===== src/rtl/fifo_tlp.sv =====
// Synchronous single-clock FIFO with registered read port, programmable
// almost-full/almost-empty thresholds and a sticky overflow/underflow flag.
module fifo_tlp #(
    parameter int DATA_WIDTH = 6,
    parameter int ADDR_WIDTH = 3
) (
    input  logic                  clk,
    input  logic                  reset,
    input  logic                  wr_enable,
    input  logic [DATA_WIDTH-1:0] data_in,
    input  logic                  rd_enable,
    input  logic [ADDR_WIDTH:0]   umbral_alto,
    input  logic [ADDR_WIDTH:0]   umbral_bajo,
    output logic [DATA_WIDTH-1:0] data_out,
    output logic                  valid_out,
    output logic                  FIFOempty,
    output logic                  FIFOfull,
    output logic                  FIFOpause,
    output logic                  FIFOcontinue,
    output logic                  FIFOerror
);

    localparam int DEPTH = 2 ** ADDR_WIDTH;
    localparam logic [ADDR_WIDTH:0] FULL_COUNT = {1'b1, {ADDR_WIDTH{1'b0}}};

    logic [DATA_WIDTH-1:0] mem [DEPTH];
    logic [ADDR_WIDTH-1:0] wr_ptr;
    logic [ADDR_WIDTH-1:0] rd_ptr;
    logic [ADDR_WIDTH:0]   count;

    logic push_ok;
    logic pop_ok;
    logic overflow;
    logic underflow;

    // Request semantics: wr_enable/rd_enable are one-cycle requests with no
    // back-pressure; a request the FIFO cannot honour is dropped and latched
    // as an error. A pop frees a slot for a push on the same edge when full,
    // but an empty FIFO never forwards the word being pushed.
    assign pop_ok    = rd_enable && (count != '0);
    assign push_ok   = wr_enable && ((count != FULL_COUNT) || pop_ok);
    assign overflow  = wr_enable && !push_ok;
    assign underflow = rd_enable && !pop_ok;

    // Storage is deliberately left out of reset; the count guards every read.
    always_ff @(posedge clk) begin
        if (push_ok) begin
            mem[wr_ptr] <= data_in;
        end
    end

    always_ff @(posedge clk or negedge reset) begin
        if (!reset) begin
            wr_ptr    <= '0;
            rd_ptr    <= '0;
            count     <= '0;
            data_out  <= '0;
            valid_out <= 1'b0;
            FIFOerror <= 1'b0;
        end else begin
            valid_out <= pop_ok;
            if (pop_ok) begin
                data_out <= mem[rd_ptr];
                rd_ptr   <= rd_ptr + 1'b1;
            end
            if (push_ok) begin
                wr_ptr <= wr_ptr + 1'b1;
            end
            case ({push_ok, pop_ok})
                2'b10:   count <= count + 1'b1;
                2'b01:   count <= count - 1'b1;
                default: count <= count;
            endcase
            if (overflow || underflow) begin
                FIFOerror <= 1'b1;
            end
        end
    end

    assign FIFOempty    = (count == '0);
    assign FIFOfull     = (count == FULL_COUNT);
    assign FIFOpause    = (count >= umbral_alto);
    assign FIFOcontinue = (count <= umbral_bajo);

endmodule


===== config.mk =====
export PLATFORM = asap7
export DESIGN_NAME = fifo_tlp
export DESIGN_NICKNAME = d
export VERILOG_FILES = /design/src/rtl/fifo_tlp.sv
export SDC_FILE = /design/constraint.sdc
export NUM_CORES = 1
export LEC_CHECK = 0
export BUFFER_PORTS_ARGS = -buffer_cell BUFx2_ASAP7_75t_R
export CAP_MARGIN = 10
export CORE_ASPECT_RATIO = 0.9
export CORE_UTILIZATION = 50
export CORNER = BC
export DETAILED_ROUTE_END_ITERATION = 8
export PLACE_DENSITY = 0.66
export SETUP_SLACK_MARGIN = 15.0
export SLEW_MARGIN = 10
export SYNTH_ARGS = -nofsm -noshare
export SYNTH_HDL_FRONTEND = slang
export SYNTH_SLANG_ARGS = --single-unit

===== constraint.sdc =====
# times in ps, capacitances in fF
create_clock -name clk -period 680 [get_ports clk]
set_input_delay 68 -clock clk [delete_from_list [all_inputs] [get_ports clk]]
set_output_delay 68 -clock clk [all_outputs]
set_load 10 [all_outputs]

---- After elaboration in Yosys (flattened, before gate mapping) ----
Memory sizes are Yosys's and may differ from the RTL's. A register that Yosys moved wholly into a read port is not among the register bits.
Index checks and enable logic that the tools add are counted.
word-level totals
  flip-flop bits (word level) ............. 12
  output and inout bits ................... 12
  memories ................................ 1
  logic and storage cells ................. 31
  memory bits (writable) .................. 48
memories
  memory  depth  width  read ports  clocked after memory_dff  write ports  RTL line  source
  mem     8      6      1           1                         1            26        logic [DATA_WIDTH-1:0] mem [DEPTH];
operators by class
  mux-type cells .......................... 3
  reduce and logical (&&, ||, !) cells .... 12
  equality and inequality tests ........... 4
  magnitude comparators ................... 2
  add/sub/neg operators ................... 4
operator list
  kind                                                  number
  case mux 4 bit (2 select lines)                       1
  adder 3 x 1 -> 3 bit (second input constant)          2
  adder 4 x 1 -> 4 bit (second input constant)          1
  equality test 4 bit (second input constant)           1
  >= comparator 4 bit                                   1
  <= comparator 4 bit                                   1
  logical AND 1 bit                                     4
  zero test 4 bit                                       1
  != test 4 bit (second input constant)                 1
  nonzero test 4 bit                                    1
  subtractor 4 x 1 -> 4 bit (second input constant)     1
  zero test 1 bit                                       3
  equality test 2 x 1 -> 1 bit (second input constant)  1
  equality test 2 bit (second input constant)           1
  logical OR 1 bit                                      2
  two-way mux 1 bit                                     2
  nonzero test 2 bit                                    1

---- Depth between registers and ports, before layout ----
Gate-level depths: netlist of run 1.
  depth after elaboration ................. 7
  depth in mapped cells ................... 10
  mapped depth without buffers ............ 8

---- Least setup slack after synthesis of run 1 ----
No wires, ideal clock.
  path type ............................... register to register
  start ................................... reg count[0]
  end ..................................... reg count[2]
  cell stages (with the launch flop) ...... 10
  setup time .............................. 14.9 ps
  arrival time ............................ 217.2 ps
  setup slack ............................. 448.0 ps
  clock period less this slack ............ 232.0 ps
  cells stage by stage .................... DFFASRHQNx1 -> BUFx6f -> AND4x1 -> BUFx6f -> OR3x1 -> INVx1 -> FAx1 -> OR4x1 -> NAND2x1 -> AO221x1
on the way
  cells in the longest elaborated chain, start to end .. 6
  elaborated cells on any way between the ends .. 11
ends and longest elaborated chain
  element                                                                       RTL line  source
  from (decl)                                                                   29        logic [ADDR_WIDTH:0] count;
  from (signal assigned)                                                        70        2'b10: count <= count + 1'b1;
  from (signal assigned)                                                        71        2'b01: count <= count - 1'b1;
  from (signal assigned)                                                        72        default: count <= count;
  nonzero test 4 bit                                                            40        assign pop_ok = rd_enable && (count != '0);
  logical AND 1 bit                                                             40
  logical OR 1 bit                                                              41        assign push_ok = wr_enable && ((count != FULL_COUNT) || pop_ok);
  logical AND 1 bit                                                             41
  equality test 2 x 1 -> 1 bit / equality test 2 bit (equally long branches)    69        case ({push_ok, pop_ok})
  case mux 4 bit (2 select lines) / nonzero test 2 bit (equally long branches)  -
Several ways; a longest one is shown, not always the timed one.
A chain may end at the register's enable or synchronous reset.

---- Final worst setup path of run 1 ----
  start ................................... reg count[0]
  end ..................................... out FIFOcontinue
on the way
  cells in the longest elaborated chain, start to end .. 1
ends and longest elaborated chain
  element              RTL line  source
  <= comparator 4 bit  83        assign FIFOcontinue = (count <= umbral_bajo);
  to (decl)            19        output logic FIFOcontinue,
Every way passes these cells.

==> impl_metrics.tcl, run 1 <==
set metrics [dict create \
    wire_per_inst_um 1.905 \
    drtIter0Drc 76 \
    vdd_drop_max_v 0.004605 \
    finClkSkew_ps 3.525 \
    hold_viol_final 0 \
    seqPwrFrac_pct 40.1 \
    postPlaceCellArea_um2 52.56 \
    grt_max_degree 52 \
    cp_max_fo 10 \
    start_util_pct 51.86 \
    synth.top_cell.area_share_pct 28.06 \
    die_w_um 12.53 \
    syn2layout_area_growth_pct 8.331 \
    yosysMostFrequentCell "AO21x1" \
    clock_latency_ps 45 \
    period_needed_ps 295.5 \
    drv_cap 0 \
    diodes 0 \
    grt_overflow 0 \
    worst_pin_slew_ps 146.1 \
    fin_nets 440 \
    m2Wirelength_um 400 \
    drv_slew 0 \
    cts_made_buffers 9 \
    worstSetupPathType "register to primary output" \
    hold_class "primary input to asynchronous set/reset pin" \
    postCtsSetupRepairBufs 0 \
    cts_resized 0 \
    wl_m3_um 428 \
    coreArea_um2 96.17 \
    vias 3414 \
    netlist_top_cells_area "DFFHQNx1, DFFASRHQNx1, AO21x1" \
    p_sw_share_pct 39.97 \
    cp-end-kind "primary output" \
    p_clk_share_pct 11.3 \
    finalCritPeriodShare_pct 43.45 \
    seq_area_um2 20.82 \
    rsz0062_at_grt "false" \
    io_buffers 29 \
    ys_ff_latch 66 \
    fin_util_pct 56.19 \
    grt_pass1_vias 3025 \
    grt_usage_pct 8.162 \
    pin_count 30 \
    die-height_um 11.48 \
    cp-start-kind "register" \
    fmax_ghz 3.385 \
    clock_sinks 66 \
    postSynthCellCount 387 \
    postRouteAntennaNets 0 \
    gp_congestion 0.5711 \
    internal-power_uw 502.2 \
    critPathArrivalTime_ps 227 \
    yosysWarnings 1 \
    switching_power_uw 334.3 \
    ys_top_cells_by_count "AO21x1, INVx1, DFFHQNx1" \
    multi_input_area_um2 24.22 \
    finalSetupViolations 0 \
    synth_area_um2 49.88 \
    wl_m4_um 82 \
    grt_pass1_wl_mm 1.480 \
    async_flop_share_pct 27.27 \
    yosysTopAreaCell "DFFHQNx1" \
    h-tree-depth 3 \
    die-area_um2 143.8 \
    comb_power_share_pct 48.7 \
    cts_tree "done" \
    relSlewSlack_pct 54.35 \
    fin_area_um2 54.03 \
    path_clk_slew_ps 23 \
    drive_above_1_share_pct 23.71 \
    nFillCells 518 \
    drtPass1Iterations 4 \
    cts_hold_buf 0 \
    clockBufferDepth 2 \
    rows 34 \
    p_leak_nw 29.00 \
    synthFlopType "DFFHQNx1" \
    worst-endpoint-required_ps 612 \
    outcome "completed" \
    ys_seq_area_share_pct 41.74 \
    syn_avg_cell_area_um2 0.1289 \
    drc 0 \
    dp_hpwl_um 642.5 \
    drt-total-wl_um 941 \
    synth.distinct_cells 31 \
    tns_ps 0 \
    viasPerCell 6.911 \
    power.density_nw_per_um2 15480 \
    cts-root-buf "BUFx2" \
]
==> metrics by stage <==
step           power, mW  setup WS, ps  cells  hold WS [ps]
2_1_floorplan     0.7184         448.0    404         43.65
3_3_place_gp      0.7435         431.8    478         44.49
3_5_place_dp      0.7471         425.7    478         44.60
4_1_cts           0.8384         384.0    494         26.69
5_1_grt           0.8648         377.8    494         23.53
6_report          0.8365         384.5    494         26.55
==> placed cells by master, fill, tap and decap left out <==
cell / n
NAND2x1: 24
INVx1: 56
BUFx4f: 1
DFFHQNx1: 48
BUFx12: 1
BUFx2: 41
OAI21x1: 3
BUFx3: 1
DFFASRHQNx1: 18
OR2x2: 3
AND2x2: 10
AO211x2: 2
NAND3x1: 1
AO221x1: 2
INVx5: 1
OR3x1: 5
AO21x1: 64
AND4x1: 16
TIEHIx1: 18
AND3x1: 24
OR2x6: 1
MAJx2: 5
OA21x2: 12
NOR2x1: 27
INVx3: 1
OA31x2: 6
AOI211x1: 1
FAx1: 1
OR4x1: 11
BUFx8: 1
OA211x2: 11
XNOR2x2: 4
AO22x1: 6
==> layer usage <==
metal  global-route usage [%]  part of all wire [%]
M3                      14.66                    45
M5                      2.091                   3.2
M4                      3.053                   8.7
M7                          0                     0
M2                      20.53                    43
M6                          0                     0
==> power groups by stage <==
| stage | clock network (mW) | registers (mW) | logic (mW) |
|---|---|---|---|
| floorplan | 0 | 0.315 | 0.404 |
| CTS | 0.0961 | 0.335 | 0.407 |
| global route | 0.100 | 0.340 | 0.424 |
| global placement | 0 | 0.341 | 0.403 |
| finish | 0.0943 | 0.335 | 0.407 |
| detailed placement | 0 | 0.342 | 0.406 |
==> final timing paths <==
| kind | slack [ps] | start | to | cells after the start |
|---|---|---|---|---|
| setup / recovery | 385 | count[0] | FIFOcontinue | 5 |
| hold / removal | 27 | reset | wr_ptr[0] | 1 |
| min in group clk | 45 | data_in[5] | mem[0][5] | 2 |
| hold reg to reg | 45 | mem[4][4] | mem[4][4] | 2 |
| setup reg to reg | 424 | count[3] | count[2] | 8 |
| max in group asynchronous | 636 | reset | data_out[4] | 1 |
==> cell type report <==
class                   count  share of cell area [%]
multi-input cells         239                   44.82
flip-flops and latches     66                   38.53
inverters                  57                   4.722
repair buffers             30                   4.074
well taps                  68                   3.670
clock buffers              15                   2.590
tie cells                  18                   1.457
clock inverters             1                  0.1349
==> flip-flops by register name, summed over array words and instances, names as in the netlist <==
register / cells
FIFOerror: 1
count: 4
data_out: 6
mem: 48
rd_ptr: 3
valid_out: 1
wr_ptr: 3
==> critical path, stage by stage (launching register included) <==
cell	delay [ps]
DFFASRHQNx1	68
OR2x2	28
MAJx2	20
MAJx2	20
MAJx2	19
BUFx2	25
==> cells by family (layout without fill, tap and decap cells) <==
family | Yosys count | after routing | share of synthesized area (%)
flops | 66 | 66 | 41.74
simple gates | 122 | 122 | 22.51
fa+ha+maj | 6 | 6 | 1.725
xor+xnor | 4 | 4 | 1.286
buf+inv | 81 | 103 | 9.617
compound gates | 107 | 107 | 23.03
other cells | 1 | 18 | 0.08769
(Power assumes the default switching activity.)
==> inputs of run 2 (changes only) <==
--- a/config.mk
+++ b/config.mk
@@ -11,7 +11,7 @@
 export CORE_UTILIZATION = 50
 export CORNER = BC
 export DETAILED_ROUTE_END_ITERATION = 8
-export PLACE_DENSITY = 0.66
+export PLACE_DENSITY = 0.69
 export SETUP_SLACK_MARGIN = 15.0
 export SLEW_MARGIN = 10
 export SYNTH_ARGS = -nofsm -noshare
==> constraint.sdc (replaced) <==
# times in ps, capacitances in fF
create_clock -name clk -period 243 [get_ports clk]
set_input_delay 24.3 -clock clk [delete_from_list [all_inputs] [get_ports clk]]
set_output_delay 24.3 -clock clk [all_outputs]
set_load 10 [all_outputs]
==> run 2 against run 1 <==
Effect of this change: sequential cell count is the same; final cell count grew 3.6%; non-clock buffer count grew 18; combinational power grew to 3.0 times the previous value; setup slack lost 370 ps; highest routed layer unchanged; clock skew shrank 0.081 ps; critical path depth grew 1; via count grew 1.9%; largest cell class unchanged; wire length shrank 1.5%; first-iteration DRC count grew 38%.
==> impl_metrics.tcl, run 2 (synthesis results as in run 1) <==
set metrics [dict create \
    timing.hold.ws_ps 5.496 \
    die-height_um 11.48 \
    multi_input_area_um2 24.23 \
    mostFrequentLayoutCells "AO21x1, INVx1, DFFHQNx1, BUFx2, NOR2x1" \
    cp-start-kind "register" \
    p_leak_nw 30.60 \
    period_needed_ps 231.3 \
    regMostFlops "mem" \
    cp_max_fo 5 \
    io_buffers 29 \
    syn2layout_area_growth_pct 11.99 \
    critical_path.top_delay_family "adder cells" \
    outcome "completed" \
    placed_cells 484 \
    grt_pass1_wl_mm 1.501 \
    drtIter0Drc 105 \
    pin_count 30 \
    rows 34 \
    hold_viol_final 0 \
    finalSetupViolations 0 \
    wire_per_inst_um 1.811 \
    fin_cells 512 \
    fmax_ghz 4.324 \
    cts_tree "done" \
    grt_overflow 0 \
    cp-end-kind "primary output" \
    start_util_pct 51.86 \
    crit_chain "BUFx6f, OR2x2, MAJx2, MAJx2, MAJx2, BUFx6f" \
    h-tree-depth 3 \
    drv_cap 0 \
    nFillCells 548 \
    drive_above_1_share_pct 27.03 \
    finClkSkew_ps 3.444 \
    die-area_um2 143.8 \
    gp_congestion 0.5920 \
    worstSetupPathType "register to primary output" \
    reg_top3 "mem: 48 flops, data_out: 6 flops, count: 4 flops" \
    cts_made_buffers 9 \
    drc 0 \
    dp_hpwl_um 651.8 \
    postRouteAntennaNets 0 \
    cp_slowest_cell "DFFASRHQNx1" \
    grt_pass1_vias 3187 \
    clock_latency_ps 45 \
    finalPower_mw 2.417 \
    cp_common_cell "MAJx2" \
    grt_max_degree 52 \
    power.density_nw_per_um2 43260 \
    viasPerCell 6.795 \
    cts-root-buf "BUFx2" \
    finalCritPeriodShare_pct 95.18 \
    worst_pin_slew_ps 104.7 \
    critPathArrivalTime_ps 207 \
    seq_area_um2 20.82 \
    drtPass1Iterations 4 \
    drt-total-wl_um 927 \
    path_clk_slew_ps 24 \
    fin_nets 458 \
    rsz0062_at_grt "true" \
    layout_commonest_cell "AO21x1" \
    coreArea_um2 96.17 \
    drv_slew 0 \
    max_stage_delay_ps 49 \
    relSlewSlack_pct 67.29 \
    worst-path-buf-inv 2 \
    clock_sinks 66 \
    vias 3479 \
    hold_class "primary input to asynchronous set/reset pin" \
    diodes 0 \
    die_w_um 12.53 \
    grt_usage_pct 8.225 \
    largest_reg_flops 48 \
    vdd_drop_max_v 0.01566 \
    tns_ps 0 \
    worst-endpoint-required_ps 219 \
    clockBufferDepth 2 \
]
==> run 2: cell count changes in the layout (fill, tap and decap cells not counted) <==
| cell | delta |
|---|---|
| AND3x2 | +1 |
| BUFx8 | -1 |
| BUFx12 | +1 |
| BUFx2 | +3 |
| BUFx4 | +1 |
| BUFx6f | +4 |
| BUFx3 | +9 |
| AND3x1 | -1 |
| INVx2 | +1 |
==> run 2: repair_timing <==
| item | in CTS | in global routing |
|---|---|---|
| endpoints found under the setup margin | 2 | 3 |
| hold buffers | 5 | 3 |
| hold endpoints to repair | 21 | 4 |
| setup buffers | 3 | 1 |
| gates resized for setup | 6 | 3 |
| pin swaps | 0 | 1 |
==> run 2: path summary, 6_finish.rpt <==
path,startpoint,endpoint,slack [ps],cells past startpoint
min in group clk,wr_enable,count[0],11,3
worst max-delay path,count[0],FIFOcontinue,12,6
max in group asynchronous,reset,rd_ptr[2],220,3
worst max register to register,count[0],mem[5][2],25,7
worst min-delay path,reset,wr_ptr[1],5,3
worst min register to register,mem[2][4],mem[2][4],45,2
==> run 2: cell type report <==
class                      instances  area share (%)
multi-input combinational        239           43.38
sequential                        66           37.27
timing repair buffer              48           7.048
inverter                          57           4.594
tap                               68           3.550
clock buffer                      14           2.532
tie                               18           1.410
clock inverter                     2          0.2088
==> run 2: per-stage QoR <==
stage               instance area [um^2]  util (%)  setup WS (ps)
finish                             55.86     58.08          11.71
floorplan                          50.64         -          16.25
detailed placement                 53.16     55.28          34.46
global route                       55.86     58.08          3.970
global placement                   53.16     55.28          38.50
CTS                                55.48     57.69          10.56
==> run 2: tightest hold or removal path, cell delays in order <==
cell	delay, ps
BUFx2	10
BUFx2	11
BUFx2	30
==> run 2: routing by layer <==
layer | wire length, um | track usage, %
M2 | 398 | 21.24
M3 | 410 | 14.35
M4 | 86 | 2.311
M5 | 30 | 2.882
M6 | 0 | 0
M7 | 0 | 0
==> run 2: power by group <==
group / internal [mW] / switching [mW]
clock: 0.132 / 0.145
combinational: 0.573 / 0.670
sequential: 0.760 / 0.137
==> inputs of run 3 (changes only) <==
--- a/config.mk
+++ b/config.mk
@@ -5,11 +5,13 @@
 export SDC_FILE = /design/constraint.sdc
 export NUM_CORES = 1
 export LEC_CHECK = 0
+export ABC_AREA = 1
 export BUFFER_PORTS_ARGS = -buffer_cell BUFx2_ASAP7_75t_R
-export CAP_MARGIN = 10
+export CAP_MARGIN = 20
 export CORE_ASPECT_RATIO = 0.9
 export CORE_UTILIZATION = 50
 export CORNER = BC
+export CTS_CLUSTER_SIZE = 14
 export DETAILED_ROUTE_END_ITERATION = 8
 export PLACE_DENSITY = 0.69
 export SETUP_SLACK_MARGIN = 15.0
==> run 3 against run 2 <==
Effect of this change: global-route usage decreased by 0.98 points; hold slack worse by 0.69 ps; first-iteration DRC count shrank 52%; maximum frequency up 4.4%; sequential power decreased by 2%; register-to-register slack worse by 4 ps; critical endpoint is now count[2]; largest cell class unchanged; highest routed layer unchanged.
==> impl_metrics.tcl, run 3 <==
set metrics [dict create \
    outcome "completed" \
    max_stage_delay_ps 56 \
    pin_count 30 \
    wl_m4_um 64 \
    wire_per_inst_um 1.566 \
    critPathArrivalTime_ps 254 \
    timing.hold.ws_ps 4.802 \
    fin_util_pct 57.01 \
    ys_ff_latch 66 \
    grt_busiest_layer "M2" \
    synth_compound_area_share_pct 24.27 \
    clock_sinks 66 \
    seq_area_um2 20.82 \
    diodes 0 \
    worst_pin_slew_ps 85.79 \
    fmax_ghz 4.513 \
    postSynthCellCount 402 \
    drt-total-wl_um 830 \
    cp-start-kind "register" \
    mostFrequentLayoutCells "INVx1, AO21x1, NAND2x1, DFFHQNx1" \
    synth_comb_area_leader "compound AO/OA/AOI/OAI gates" \
    fin_area_um2 58.48 \
    rsz0062_at_grt "false" \
    synthFlopType "DFFHQNx1" \
    vias 3241 \
    finalPower_mw 2.543 \
    r2r_start "count[1]" \
    comb_power_share_pct 54.1 \
    die-height_um 11.79 \
    synthAdderAreaFrac_pct 0.6294 \
    drive_above_1_share_pct 27.61 \
    reg_top3 "mem: 48 flops, data_out: 6 flops, count: 4 flops" \
    nFillCells 587 \
    clock_latency_ps 46 \
    regMostFlops "mem" \
    relSlewSlack_pct 73.19 \
    ys_top_cells_by_count "INVx1, AO21x1, NAND2x1" \
    start_util_pct 51.94 \
    cp-end-kind "register" \
    cts_tree "done" \
    die-area_um2 151.9 \
    vdd_drop_max_v 0.01428 \
    worst_slack_ps 21.44 \
    drtPass1Iterations 2 \
    yosys.area_share.simple_pct 22.96 \
    grt_overflow 0 \
    layout_commonest_cell "INVx1" \
    hold_class "primary input to asynchronous set/reset pin" \
    worstRegToRegCells 10 \
    drv_cap 0 \
    p_clk_share_pct 11.2 \
    seqPwrFrac_pct 34.7 \
    gp_congestion 0.5127 \
    yosysWarnings 1 \
    wl_m3_um 370 \
    p_leak_nw 31.48 \
    period_needed_ps 221.6 \
    crit_chain "NAND2x2, NOR2x2, NOR2x2, NAND2x2, INVx2, FAx1, XOR2x2, OR2x2, AO21x1, NAND2x1" \
    finalCritPeriodShare_pct 91.18 \
    m2Wirelength_um 371 \
    r2r-end "count[2]" \
    largest_reg_flops 48 \
    rows 35 \
    cts_made_buffers 9 \
    dp_hpwl_um 598.4 \
    grt_pass1_wl_mm 1.406 \
    path_clk_slew_ps 16 \
    synth-xor-area-share_pct 2.107 \
    synth_area_um2 53.28 \
    finalSetupViolations 0 \
    synth.distinct_cells 32 \
    postRouteAntennaNets 0 \
    postPlaceCellArea_um2 56.19 \
    syn_avg_cell_area_um2 0.1325 \
    viasPerCell 6.115 \
    cp_max_fo 5 \
    cp_slowest_cell "DFFASRHQNx1" \
    grt_max_degree 25 \
    worstSetupPathType "register to register" \
    grt_usage_pct 7.248 \
    internal-power_mw 1.476 \
    die_w_um 12.88 \
    hold_viol_final 0 \
    cts-root-buf "BUFx4" \
    ys_seq_area_share_pct 39.08 \
    grt_util_m4_pct 2.547 \
    finClkSkew_ps 2.750 \
    drc 0 \
    use_m2_pct 17.83 \
    drv_slew 0 \
    syn2layout_area_growth_pct 9.771 \
    drtIter0Drc 50 \
    h-tree-depth 3 \
    worst-endpoint-required_ps 275 \
    dp_slack_ps 22.83 \
    power.density_nw_per_um2 43490 \
    use_m3_pct 13.20 \
    io_buffers 29 \
    clockBufferDepth 2 \
    yosysMostFrequentCell "INVx1" \
    yosysTopAreaCell "DFFHQNx1" \
    switching_power_mw 1.068 \
    p_sw_share_pct 41.98 \
    synth.top_cell.area_share_pct 26.27 \
    netlist_top_cells_area "DFFHQNx1, DFFASRHQNx1, AO21x1" \
    fin_nets 474 \
    grt_pass1_vias 3010 \
    coreArea_um2 102.6 \
    multi_input_area_um2 26.62 \
    ff2ff_setup_slack_ps 21 \
    async_flop_share_pct 27.27 \
]
run 3: final cells by class:
class	instances	share of cell area (%)
tap	70	3.490
clock inverter	4	0.5236
inverter	66	5.236
timing repair buffer	46	6.058
tie	18	1.346
multi-input combinational	248	45.52
clock buffer	12	2.219
sequential	66	35.60
run 3: worst max-delay path by stage:
stage,from,to,depth (start not counted)
3_3_place_gp,count[2],count[2],10
3_5_place_dp,count[2],count[2],10
5_1_grt,count[1],count[2],10
2_1_floorplan,count[1],count[2],10
6_report,count[1],count[2],10
4_1_cts,count[1],FIFOcontinue,5
run 3: metrics by stage:
stage,setup TNS (ps),instances
after floorplan,-7.456,419
after global placement,0,505
after detailed placement,0,505
after CTS,0,529
after global routing,0,530
final,0,530
run 3: critical path, delay by kind of cell, from the launching register on:
family | cells | cell delay [ps]
AO/OA/AOI/OAI | 1 | 15
AND/OR/NAND/NOR | 6 | 84
XOR/XNOR | 1 | 26
flip-flops | 1 | 56
buffers and inverters | 1 | 8
adder cells (fa/ha/maj) | 1 | 16
run 3: routing by layer:
layer | part of all wire, % | up-vias
M3 | 45 | 115
M2 | 45 | 1750
M7 | 0 | -
M1 | - | 1349
M6 | 0 | 0
M4 | 7.7 | 27
M5 | 2.8 | 0
run 3: power by group through the flow:
stage               registers, mW  clock network (mW)  logic [mW]
global route                0.894               0.301        1.44
global placement            0.894                   0        1.36
finish                      0.881               0.286        1.38
floorplan                   0.880                   0        1.29
CTS                         0.882               0.290        1.38
detailed placement          0.896                   0        1.37
run 3: kinds of logic after synthesis:
kind of cell | Yosys count
and+or+nand+nor | 113
DFF | 66
AOI/OAI and AO/OA | 126
buffers and inverters | 87
xor gates and xnor gates | 7
adders and majority gates | 2
other | 1
run 3: timing repair:
item / in CTS / in global routing
setup buffers: 0 / 1
hold buffers: 8 / 0
gates cloned: 0 / 0
endpoints found under the hold margin: 36 / 0
pin swaps: 0 / 0
setup endpoints to repair: 1 / 2
resized for setup: 1 / 0
